--- config.mk ---
export PLATFORM = ihp-sg13g2
export DESIGN_NAME = fetch_queue
export DESIGN_NICKNAME = d
export VERILOG_FILES = /design/src/rtl/fetch_queue.sv
export SDC_FILE = /design/constraint.sdc
export NUM_CORES = 1
export LEC_CHECK = 0
export BUFFER_PORTS_ARGS = -buffer_cell sg13g2_buf_4
export CORE_MARGIN = 22
export CORE_UTILIZATION = 60
export CTS_CLUSTER_SIZE = 6
export DETAILED_ROUTE_END_ITERATION = 12
export GPL_TIMING_DRIVEN = 1
export PLACE_DENSITY = 0.95
export SYNTH_ARGS = -nofsm -noshare
export SYNTH_HDL_FRONTEND = slang
export SYNTH_SLANG_ARGS = --single-unit
--- constraint.sdc ---
create_clock -name clk -period 2.8 [get_ports clk]
set_input_delay 0.14 -clock clk [delete_from_list [all_inputs] [get_ports clk]]
set_output_delay 0.14 -clock clk [all_outputs]
set_load 0.05 [all_outputs]
--- src/rtl/fetch_queue.sv ---
// Instruction fetch unit: drives a synchronous instruction memory and buffers the
// returned words in a small FIFO, with single-cycle branch redirect and flush.
module fetch_queue #(
   parameter int ADDR_W   = 8,
   parameter int DEPTH    = 4,
   parameter int INST_W   = 32,
   parameter int RESET_PC = 0
) (
   input  logic                       clk,
   input  logic                       reset,
   output logic                       imem_rd,
   output logic [ADDR_W-1:0]          imem_addr,
   input  logic [INST_W-1:0]          imem_data,
   output logic                       inst_valid,
   output logic [INST_W-1:0]          inst,
   output logic [31:0]                inst_pc,
   input  logic                       inst_ready,
   input  logic                       br_valid,
   input  logic [31:0]                br_target,
   output logic [$clog2(DEPTH):0]     occupancy,
   output logic [31:0]                fetch_pc
);

   localparam int PTR_W = $clog2(DEPTH);
   localparam int CNT_W = PTR_W + 1;
   localparam logic [CNT_W:0] DEPTH_C = (CNT_W+1)'(DEPTH);

   logic [ADDR_W-1:0] fpc_q;
   logic [ADDR_W-1:0] infl_addr_q;
   logic              inflight_q;
   logic [CNT_W-1:0]  count_q;
   logic [CNT_W-1:0]  count_d;
   logic [PTR_W-1:0]  head_q;
   logic [PTR_W-1:0]  tail_q;

   logic [INST_W-1:0] inst_mem [DEPTH];
   logic [ADDR_W-1:0] addr_mem [DEPTH];

   logic [CNT_W:0]    pending;
   logic              issue;
   logic              push;
   logic              pop;
   logic [ADDR_W+1:0] head_byte;
   logic [ADDR_W+1:0] fetch_byte;
   logic              unused_ok;

   // Reserve a slot for the read already in flight so a push can never overflow.
   assign pending = {1'b0, count_q} + {{CNT_W{1'b0}}, inflight_q};
   assign issue   = !br_valid && (pending < DEPTH_C);
   assign push    = inflight_q && !br_valid;
   assign pop     = (count_q != '0) && inst_ready;

   assign imem_rd    = issue && !reset;
   assign imem_addr  = fpc_q;
   assign inst_valid = (count_q != '0) && !reset;
   assign occupancy  = reset ? '0 : count_q;
   assign inst       = inst_mem[head_q];
   assign head_byte  = {addr_mem[head_q], 2'b00};
   assign fetch_byte = {fpc_q, 2'b00};
   assign inst_pc    = 32'(head_byte);
   assign fetch_pc   = 32'(fetch_byte);

   assign unused_ok = ^{br_target[1:0], br_target[31:ADDR_W+2]};

   always_comb begin
      count_d = count_q;
      if (push && !pop) begin
         count_d = count_q + 1'b1;
      end else if (pop && !push) begin
         count_d = count_q - 1'b1;
      end
   end

   always_ff @(posedge clk) begin
      if (reset) begin
         fpc_q       <= ADDR_W'(RESET_PC);
         infl_addr_q <= '0;
         inflight_q  <= 1'b0;
         count_q     <= '0;
         head_q      <= '0;
         tail_q      <= '0;
      end else if (br_valid) begin
         // Flush wins over push and pop; the returning read is simply dropped.
         fpc_q      <= br_target[ADDR_W+1:2];
         inflight_q <= 1'b0;
         count_q    <= '0;
         head_q     <= '0;
         tail_q     <= '0;
      end else begin
         inflight_q <= issue;
         count_q    <= count_d;
         if (issue) begin
            fpc_q       <= fpc_q + 1'b1;
            infl_addr_q <= fpc_q;
         end
         if (push) begin
            tail_q <= tail_q + 1'b1;
         end
         if (pop) begin
            head_q <= head_q + 1'b1;
         end
      end
   end

   always_ff @(posedge clk) begin
      if (push && !reset) begin
         inst_mem[tail_q] <= imem_data;
         addr_mem[tail_q] <= infl_addr_q;
      end
   end

endmodule

==> impl_metrics.toml, run 1 <==
[grt]
gr-usage-all-layers = 0.09328
grt_pass1_vias = 5775
grt_util_metal2 = 0.2524
grt-ovfl-total = 0
metal4_usage = 0
grt-busiest-layer = "Metal2"
grt_pass1_wl_um = 44110
metal3_usage = 0.1343
antenna_found_initial = 0
grt_max_degree = 17

[synthesis]
yosysUniqueCellTypes = 33
synthMuxAreaShare = 0.2820
synth-xor-area-share = 0.01202
synth_area_sq_mm = 0.01570
synth_seq_area_share = 0.5804
avgSynthCellArea_sq_um = 26.21
synth-seq-cells = 186
synth_compound_area_frac = 0.01699
ys_warn_count = 1
synthCells = 599
synth_comb_area_leader = "multiplexers"
synth-simple-area-share = 0.03895

[drt]
drt-total-wl_um = 29330
first_pass_iters = 4
remaining_drc_errors = 0
ant_nets = 0
viasPerCell = 5.465
drtIter0Drc = 222
wl_per_cell_um = 29.96
route.vias.total = 5350

[floorplanning]
core_sq_mm = 0.02560
num_io_pins = 177
die_h_um = 205.8
tapCellCount = 0
die-area_sq_mm = 0.04233
rows = 42
start_util = 0.6131
dieWidth_um = 205.8

[finish]
layout_common_cells = "186 x dfrbpq_1, 186 x tiehi, 160 x mux2_1, 105 x buf_4, 48 x tielo"
diodes = 0
final_nets = 1043
syn2layout_area_growth_pct = 30.12
layout-drive-gt1-share = 0.1685
final_core_util = 0.7978

[clock_tree]
htreeDepth = 5
cts_buffer_depth = 3
clk_latency_ps = 370
tritoncts = "done"
cts_made_buffers = 49
cts.sinks = 186
cts_resized = 0
holdBufCountCts = 41
root_buffer = "buf_8"
clkTransAtPathRegs_ps = 30
post-cts-setup-buffer-count = 0

[critical_path]
startpoint_type = "flop"
critical_path.endpoint_type = "output pin"
worst-path-max-fanout = 8
r2r-end = "inst_mem[2][8]$_DFFE_PP_"
crit_type = "flop to output pin"
critPathRequiredTime_ps = 2660
r2r_start = "inflight_q$_SDFF_PP0_"
worst-endpoint-arrival_ps = 1890
r2r_setup_slack_ps = 1190
ff2ff_path_depth = 4

[sta]
grt_setup_unrepaired = "no"
final_max_slew_viol_count = 0
timing_worst_slew_pin_value_ps = 607.1
period_share = 0.7266
relSlewSlack = 0.7579
finClkSkew_ps = 5.016
final-setup-viol-count = 0
layout_min_cycle_time_ps = 2034
drv_fanout = 1
fmax_ghz = 0.4916
setup_slack_ps = 765.6
fin_setup_tns_ps = 0
hold_viol_final = 0

[min_path]
hold_path_end = "head_q[1]$_SDFFE_PP0P_"
hold_depth = 4
hold_path.class = "input pin to flop"
min_from = "inst_ready"

[power]
power_leakage_nw = 509.3
power_density_mw_per_mm2 = 358.6
ir_worst_vdd_mv = 5.653

[placement]
gp_congestion = 0.5634
place_ws_ps = 1055
hpwlAfterDp_um = 20560
port_buffers = 104

[run_status]
outcome = "finished with violations"
violations = "fanout limit"

[run]
drv_cap = 0
==> registers in the layout, summed over array words and instances (netlist names), named ones only <==
signal / flops
inst_mem: 128
addr_mem: 32
imem_addr: 8
infl_addr_q: 8
count_q: 3
head_q: 2
tail_q: 2
inflight_q: 1
==> area by class of cell <==
type,count,area (sq um)
tie cells,234,1698
clock inverters,6,32.66
flip-flops and latches,186,9112
repair buffers,190,2517
multi-input cells,306,5494
fillers,835,5178
inverters,8,68.95
clock buffers,49,1504
==> worst max-delay path: stages, from the launching register on <==
cell and delay (ps):
dfrbpq_1 400, buf_1 290, buf_1 350, mux4_1 350, buf_4 130
==> logic make-up after synthesis <==
family | count (synthesis)
multiplexers | 200
XOR/XNOR | 13
other | 2
buffers and inverters | 105
flip-flops | 186
AND/OR/NAND/NOR | 64
AO/OA/AOI/OAI | 29
==> how the worst max path moves through the flow <==
| stage | startpoint | end | slack, ps | cells after the start |
|---|---|---|---|---|
| after detailed placement | reset | inst_mem[2][8]$_DFFE_PP_ | 1050 | 6 |
| after CTS | flop | inst[3] | 790 | 4 |
| after global routing | flop | inst[8] | 680 | 4 |
| after global placement | reset | inst_mem[2][6]$_DFFE_PP_ | 1120 | 6 |
| after floorplan | imem_addr[0]$_SDFFE_PP0P_ | imem_addr[6]$_SDFFE_PP0P_ | 1720 | 5 |
| final | flop | inst[8] | 770 | 4 |
==> per-stage QoR <==
step	power, mW	cells	hold slack (ps)	area (sq um)
floorplan	4.517	831	254.4	17380
detailed placement	4.776	883	310.6	18220
global placement	4.756	883	307.8	18220
CTS	7.331	979	30.31	20430
finish	7.324	979	50.24	20430
global route	7.521	979	50.16	20430
==> power by group <==
part / switching (mW) / internal [mW] / total, mW
clock: 0.821 / 1.70 / 2.52
sequential: 0.0844 / 3.86 / 3.94
combinational: 0.478 / 0.384 / 0.862
==> cell usage after synthesis <==
master | count | area share
and4_1 | 1 | 0.00092
dfrbpq_1 | 186 | 0.58
buf_1 | 69 | 0.032
xor2_1 | 3 | 0.0028
tielo | 1 | 0.00046
nor2b_1 | 3 | 0.0017
nand2_2 | 2 | 0.0014
nand4_1 | 4 | 0.0028
nor2_1 | 11 | 0.0051
nand2_1 | 12 | 0.0055
buf_4 | 12 | 0.011
xnor2_1 | 10 | 0.0092
nand3b_1 | 4 | 0.0032
nand2b_1 | 10 | 0.0058
inv_1 | 6 | 0.0021
nor3_2 | 3 | 0.0031
buf_16 | 2 | 0.0058
nor2_2 | 1 | 0.00069
nor4_1 | 1 | 0.00069
nor4_2 | 1 | 0.0014
a21oi_1 | 19 | 0.011
mux2_1 | 160 | 0.18
nor3_1 | 6 | 0.0035
and2_1 | 2 | 0.0012
buf_8 | 8 | 0.012
and3_1 | 1 | 0.00081
o21ai_1 | 9 | 0.0052
mux4_1 | 40 | 0.097
tiehi | 1 | 0.00046
nand3_1 | 2 | 0.0012
a21o_1 | 1 | 0.00081
inv_8 | 2 | 0.0023
buf_2 | 6 | 0.0035
==> routing by layer <==
metal / wire [um] / vias to the layer above
Metal1: - / 2818
Metal4: 513 / 2
Metal3: 11680 / 93
Metal2: 17130 / 2437
Metal5: 3 / -
(Power assumes the default switching activity.)
==> inputs of run 2 (changes only) <==
- CORE_UTILIZATION: 60 -> 56
- PLACE_DENSITY: 0.95 -> 0.92
- clock period: 2.8 -> 1.9 ns (I/O delays scaled with it)
==> impl_metrics.toml, run 2 (synthesis gave the netlist of run 1 again) <==
[power]
power_leakage_nw = 629.2
power_density_mw_per_mm2 = 524.1
ir_worst_vdd_mv = 7.590

[critical_path]
path_cells = "buf_2 > buf_2 > mux4_1 > buf_4"
slowest_stage = "dfrbpq_1"
crit_type = "flop to output pin"
worst-path-max-fanout = 8
r2r-end = "inst_mem[1][31]$_DFFE_PP_"
critical_path.endpoint_type = "output pin"
critical-path-max-stage-delay_ps = 310
crit_top_cell = "buf_2"
r2r_start = "inflight_q$_SDFF_PP0_"
critPathRequiredTime_ps = 1800
startpoint_type = "flop"
r2r_setup_slack_ps = 470
worst-endpoint-arrival_ps = 1520
ff2ff_path_depth = 5

[finish]
diodes = 0
layout-drive-gt1-share = 0.1790
n_fill_cell = 1063
final_core_util = 0.7390
largest_reg_flops = 128
final_nets = 1053
layout_common_cells = "186 x dfrbpq_1, 186 x tiehi, 160 x mux2_1, 105 x buf_4, 48 x tielo"
syn2layout_area_growth_pct = 30.78
top_register = "inst_mem"
top_regs = "inst_mem x128, addr_mem x32"

[clock_tree]
cts.sinks = 186
cts_buffer_depth = 3
clkTransAtPathRegs_ps = 30
cts_made_buffers = 49
cts_resized = 0
holdBufCountCts = 42
post-cts-setup-buffer-count = 0
htreeDepth = 5
clk_latency_ps = 370
root_buffer = "buf_8"
tritoncts = "done"

[sta]
final-setup-viol-count = 0
layout_min_cycle_time_ps = 1616
finClkSkew_ps = 7.063
timing_worst_slew_pin_value_ps = 422.4
grt_setup_unrepaired = "no"
relSlewSlack = 0.8315
hold_viol_final = 0
drv_fanout = 1
final_max_slew_viol_count = 0
fmax_ghz = 0.6189
fin_setup_tns_ps = 0
hold_ws_ps = 39.46
period_share = 0.8504

[run_status]
outcome = "finished with violations"
violations = "fanout limit"

[drt]
first_pass_iters = 4
route.vias.total = 5248
ant_nets = 0
drtIter0Drc = 226
drt-total-wl_um = 27580
wl_per_cell_um = 27.89
viasPerCell = 5.306
remaining_drc_errors = 0

[floorplanning]
die-area_sq_mm = 0.04470
dieWidth_um = 211.4
tapCellCount = 0
start_util = 0.5650
num_io_pins = 177
core_sq_mm = 0.02778
die_h_um = 211.4
rows = 44

[grt]
grt_util_metal2 = 0.2136
gr-usage-all-layers = 0.08454
grt_max_degree = 17
grt-busiest-layer = "Metal2"
antenna_found_initial = 0
grt_pass1_vias = 6010
metal3_usage = 0.1331
metal4_usage = 0.0004982
grt_pass1_wl_um = 42910
grt-ovfl-total = 0

[min_path]
hold_path_end = "inflight_q$_SDFF_PP0_"
hold_path.class = "input pin to flop"
hold_depth = 3
min_from = "reset"

[placement]
port_buffers = 104
hpwlAfterDp_um = 19850
gp_congestion = 0.5571

[run]
drv_cap = 0
## run 2: worst max-delay path by stage
stage | from | to | depth (start not counted)
after floorplan | imem_addr[0]$_SDFFE_PP0P_ | imem_addr[6]$_SDFFE_PP0P_ | 5
after global placement | br_valid | addr_mem[1][3]$_DFFE_PP_ | 7
after detailed placement | inflight_q$_SDFF_PP0_ | inst_mem[1][0]$_DFFE_PP_ | 5
after CTS | flop | inst_pc[3] | 4
after global routing | flop | inst_pc[3] | 4
final | flop | inst_pc[3] | 4
## run 2: through the flow
stage / cell area, sq um / total power [mW] / worst slack (ps) / cells
4_1_cts: 20530 / 10.79 / 227.9 / 989
3_3_place_gp: 18310 / 7.010 / 487.5 / 892
5_1_grt: 20530 / 11.07 / 171.6 / 989
6_report: 20530 / 10.76 / 284.3 / 989
3_5_place_dp: 18310 / 7.035 / 453.9 / 892
2_1_floorplan: 17380 / 6.657 / 815.1 / 831
## run 2: final cells by class
type	count	area (sq um)	share of cell area
inverter	8	68.95	0.003358
multi-input combinational	306	5494	0.2676
timing repair buffer	200	2620	0.1276
tie	234	1698	0.08272
sequential	186	9112	0.4438
clock inverter	6	32.66	0.001591
clock buffer	49	1504	0.07327
## run 2: power by group
part	switching, mW	internal, mW
Sequential	0.119	5.68
Combinational	0.696	0.568
Clock	1.19	2.51
## run 2: metal layers
layer	up-vias	part of all wire	wire length [um]
Metal1	2820	-	-
Metal2	2365	0.55	15090
Metal3	61	0.44	12100
Metal4	2	0.014	383
Metal5	-	0.00018	5
## run 2: critical path, delay by kind of cell (launching register included)
family / cells / cell delay (ps)
muxes: 1 / 300
buffers and inverters: 3 / 540
DFF: 1 / 310
==> inputs of run 3 (changes only) <==
--- a/config.mk
+++ b/config.mk
@@ -8,9 +8,9 @@
 export BUFFER_PORTS_ARGS = -buffer_cell sg13g2_buf_4
 export CORE_MARGIN = 22
-export CORE_UTILIZATION = 56
+export CORE_UTILIZATION = 51
 export CTS_CLUSTER_SIZE = 6
 export DETAILED_ROUTE_END_ITERATION = 12
 export GPL_TIMING_DRIVEN = 1
-export PLACE_DENSITY = 0.92
+export PLACE_DENSITY = 0.85
 export SYNTH_ARGS = -nofsm -noshare
 export SYNTH_HDL_FRONTEND = slang
==> constraint.sdc (replaced) <==
create_clock -name clk -period 1.9 [get_ports clk]
set_input_delay 0.095 -clock clk [delete_from_list [all_inputs] [get_ports clk]]
set_output_delay 0.095 -clock clk [all_outputs]
set_load 0.01 [all_outputs]
==> impl_metrics.toml, run 3 (synthesis gave the netlist of run 1 again) <==
[floorplanning]
die_h_um = 219.4
dieWidth_um = 219.4
tapCellCount = 0
num_io_pins = 177
start_util = 0.5153
die-area_sq_mm = 0.04816
rows = 46
core_sq_mm = 0.03046

[run]
drv_cap = 0

[power]
power_density_mw_per_mm2 = 508.5
ir_worst_vdd_mv = 5.564
power_leakage_nw = 804.0

[clock_tree]
post-cts-setup-buffer-count = 0
holdBufCountCts = 42
cts_made_buffers = 49
clk_latency_ps = 370
cts.sinks = 186
cts_resized = 0
clkTransAtPathRegs_ps = 30
cts_buffer_depth = 3
tritoncts = "done"
htreeDepth = 5
root_buffer = "buf_8"

[finish]
layout-drive-gt1-share = 0.1752
top_regs = "inst_mem x128, addr_mem x32"
n_fill_cell = 1254
final_core_util = 0.6718
diodes = 0
syn2layout_area_growth_pct = 30.36
fin_area_sq_mm = 0.02046
layout_common_cells = "186 x dfrbpq_1, 186 x tiehi, 160 x mux2_1, 104 x buf_4, 48 x tielo"
top_register = "inst_mem"
final_nets = 1046
largest_reg_flops = 128
multiInputGateArea_sq_mm = 0.005494
regArea_sq_mm = 0.009112

[grt]
gr-usage-all-layers = 0.07881
grt_pass1_wl_um = 43340
metal3_usage = 0.1226
grt-ovfl-total = 0
grt_util_metal2 = 0.2016
grt_pass1_vias = 5937
metal4_usage = 0
antenna_found_initial = 0
grt-busiest-layer = "Metal2"
grt_max_degree = 17

[drt]
drt-total-wl_um = 27970
metal4_length_um = 158
first_pass_iters = 4
ant_nets = 0
drtIter0Drc = 162
viasPerCell = 5.314
wl_per_cell_um = 28.48
metal3_length_um = 12090
remaining_drc_errors = 0
wl_metal2_um = 15720
route.vias.total = 5218

[sta]
layout_min_cycle_time_ps = 1605
final-setup-viol-count = 0
relSlewSlack = 0.8562
hold_viol_final = 0
finClkSkew_ps = 5.363
period_share = 0.8446
final_max_slew_viol_count = 0
drv_fanout = 1
timing_worst_slew_pin_value_ps = 360.6
fin_setup_tns_ps = 0
fmax_ghz = 0.6232
grt_setup_unrepaired = "no"

[critical_path]
crit_type = "flop to output pin"
slowest_stage = "buf_1"
worst-endpoint-arrival_ps = 1510
path_delay_family = "buffers and inverters"
critical_path.endpoint_type = "output pin"
path_cells = "buf_1 > mux4_1 > buf_4"
critPathRequiredTime_ps = 1800
worst-path-max-fanout = 8
cp.buffers_inverters = 2
startpoint_type = "flop"
critical-path-max-stage-delay_ps = 370

[placement]
gp_congestion = 0.5472
post_dp_cell_area_sq_mm = 0.01824
hpwlAfterDp_um = 20280
port_buffers = 104

[run_status]
violations = "fanout limit"
outcome = "finished with violations"

[min_path]
hold_path.class = "input pin to flop"
## run 3: cell types whose count changed in the layout (fill, tap and decap cells not counted)
| cell | delta |
|---|---|
| buf_1 | -2 |
| buf_2 | -4 |
| buf_4 | -1 |
## run 3: path summary, 6_finish.rpt
path                             from                         to  slack, ps  depth (start not counted)
max                              flop                   inst[21]        300                          3
min                             reset    count_q[0]$_SDFFE_PP0P_         30                          4
max reg2reg     inflight_q$_SDFF_PP0_  imem_addr[0]$_SDFFE_PP0P_        540                          5
min reg2reg  addr_mem[2][0]$_DFFE_PP_   addr_mem[2][0]$_DFFE_PP_        310                          1
## run 3: cell type report
| cell class | count | area share |
|---|---|---|
| Tie cell | 234 | 0.08299 |
| Timing Repair Buffer | 193 | 0.1248 |
| Multi-Input combinational cell | 306 | 0.2685 |
| Clock inverter | 6 | 0.001596 |
| Clock buffer | 49 | 0.07350 |
| Inverter | 8 | 0.003369 |
| Sequential cell | 186 | 0.4453 |
## run 3: worst min-delay path, cell delays in order
cell and delay [ps]:
buf_4 110, inv_8 30, nand2_2 80, nor2_1 50
## run 3: metrics by stage
step / total power [mW] / worst slack [ps] / instances / hold slack (ps)
6_report: 10.41 / 295.3 / 982 / 34.38
5_1_grt: 10.72 / 160.7 / 982 / 24.50
4_1_cts: 10.44 / 240.6 / 982 / 16.55
3_5_place_dp: 6.672 / 485.4 / 885 / 299.3
3_3_place_gp: 6.646 / 522.7 / 885 / 293.8
2_1_floorplan: 6.292 / 908.6 / 831 / 209.4
## run 3: power by group
group          internal (mW)  total [mW]  switching, mW
Clock                   2.51        3.71           1.20
Sequential              5.68        5.80          0.116
Combinational          0.561       0.902          0.341
## run 3: metal layers
layer | vias up | share of wire
Metal1 | 2814 | -
Metal2 | 2364 | 0.56
Metal3 | 38 | 0.43
Metal4 | 2 | 0.0056
Metal5 | - | 0.000072
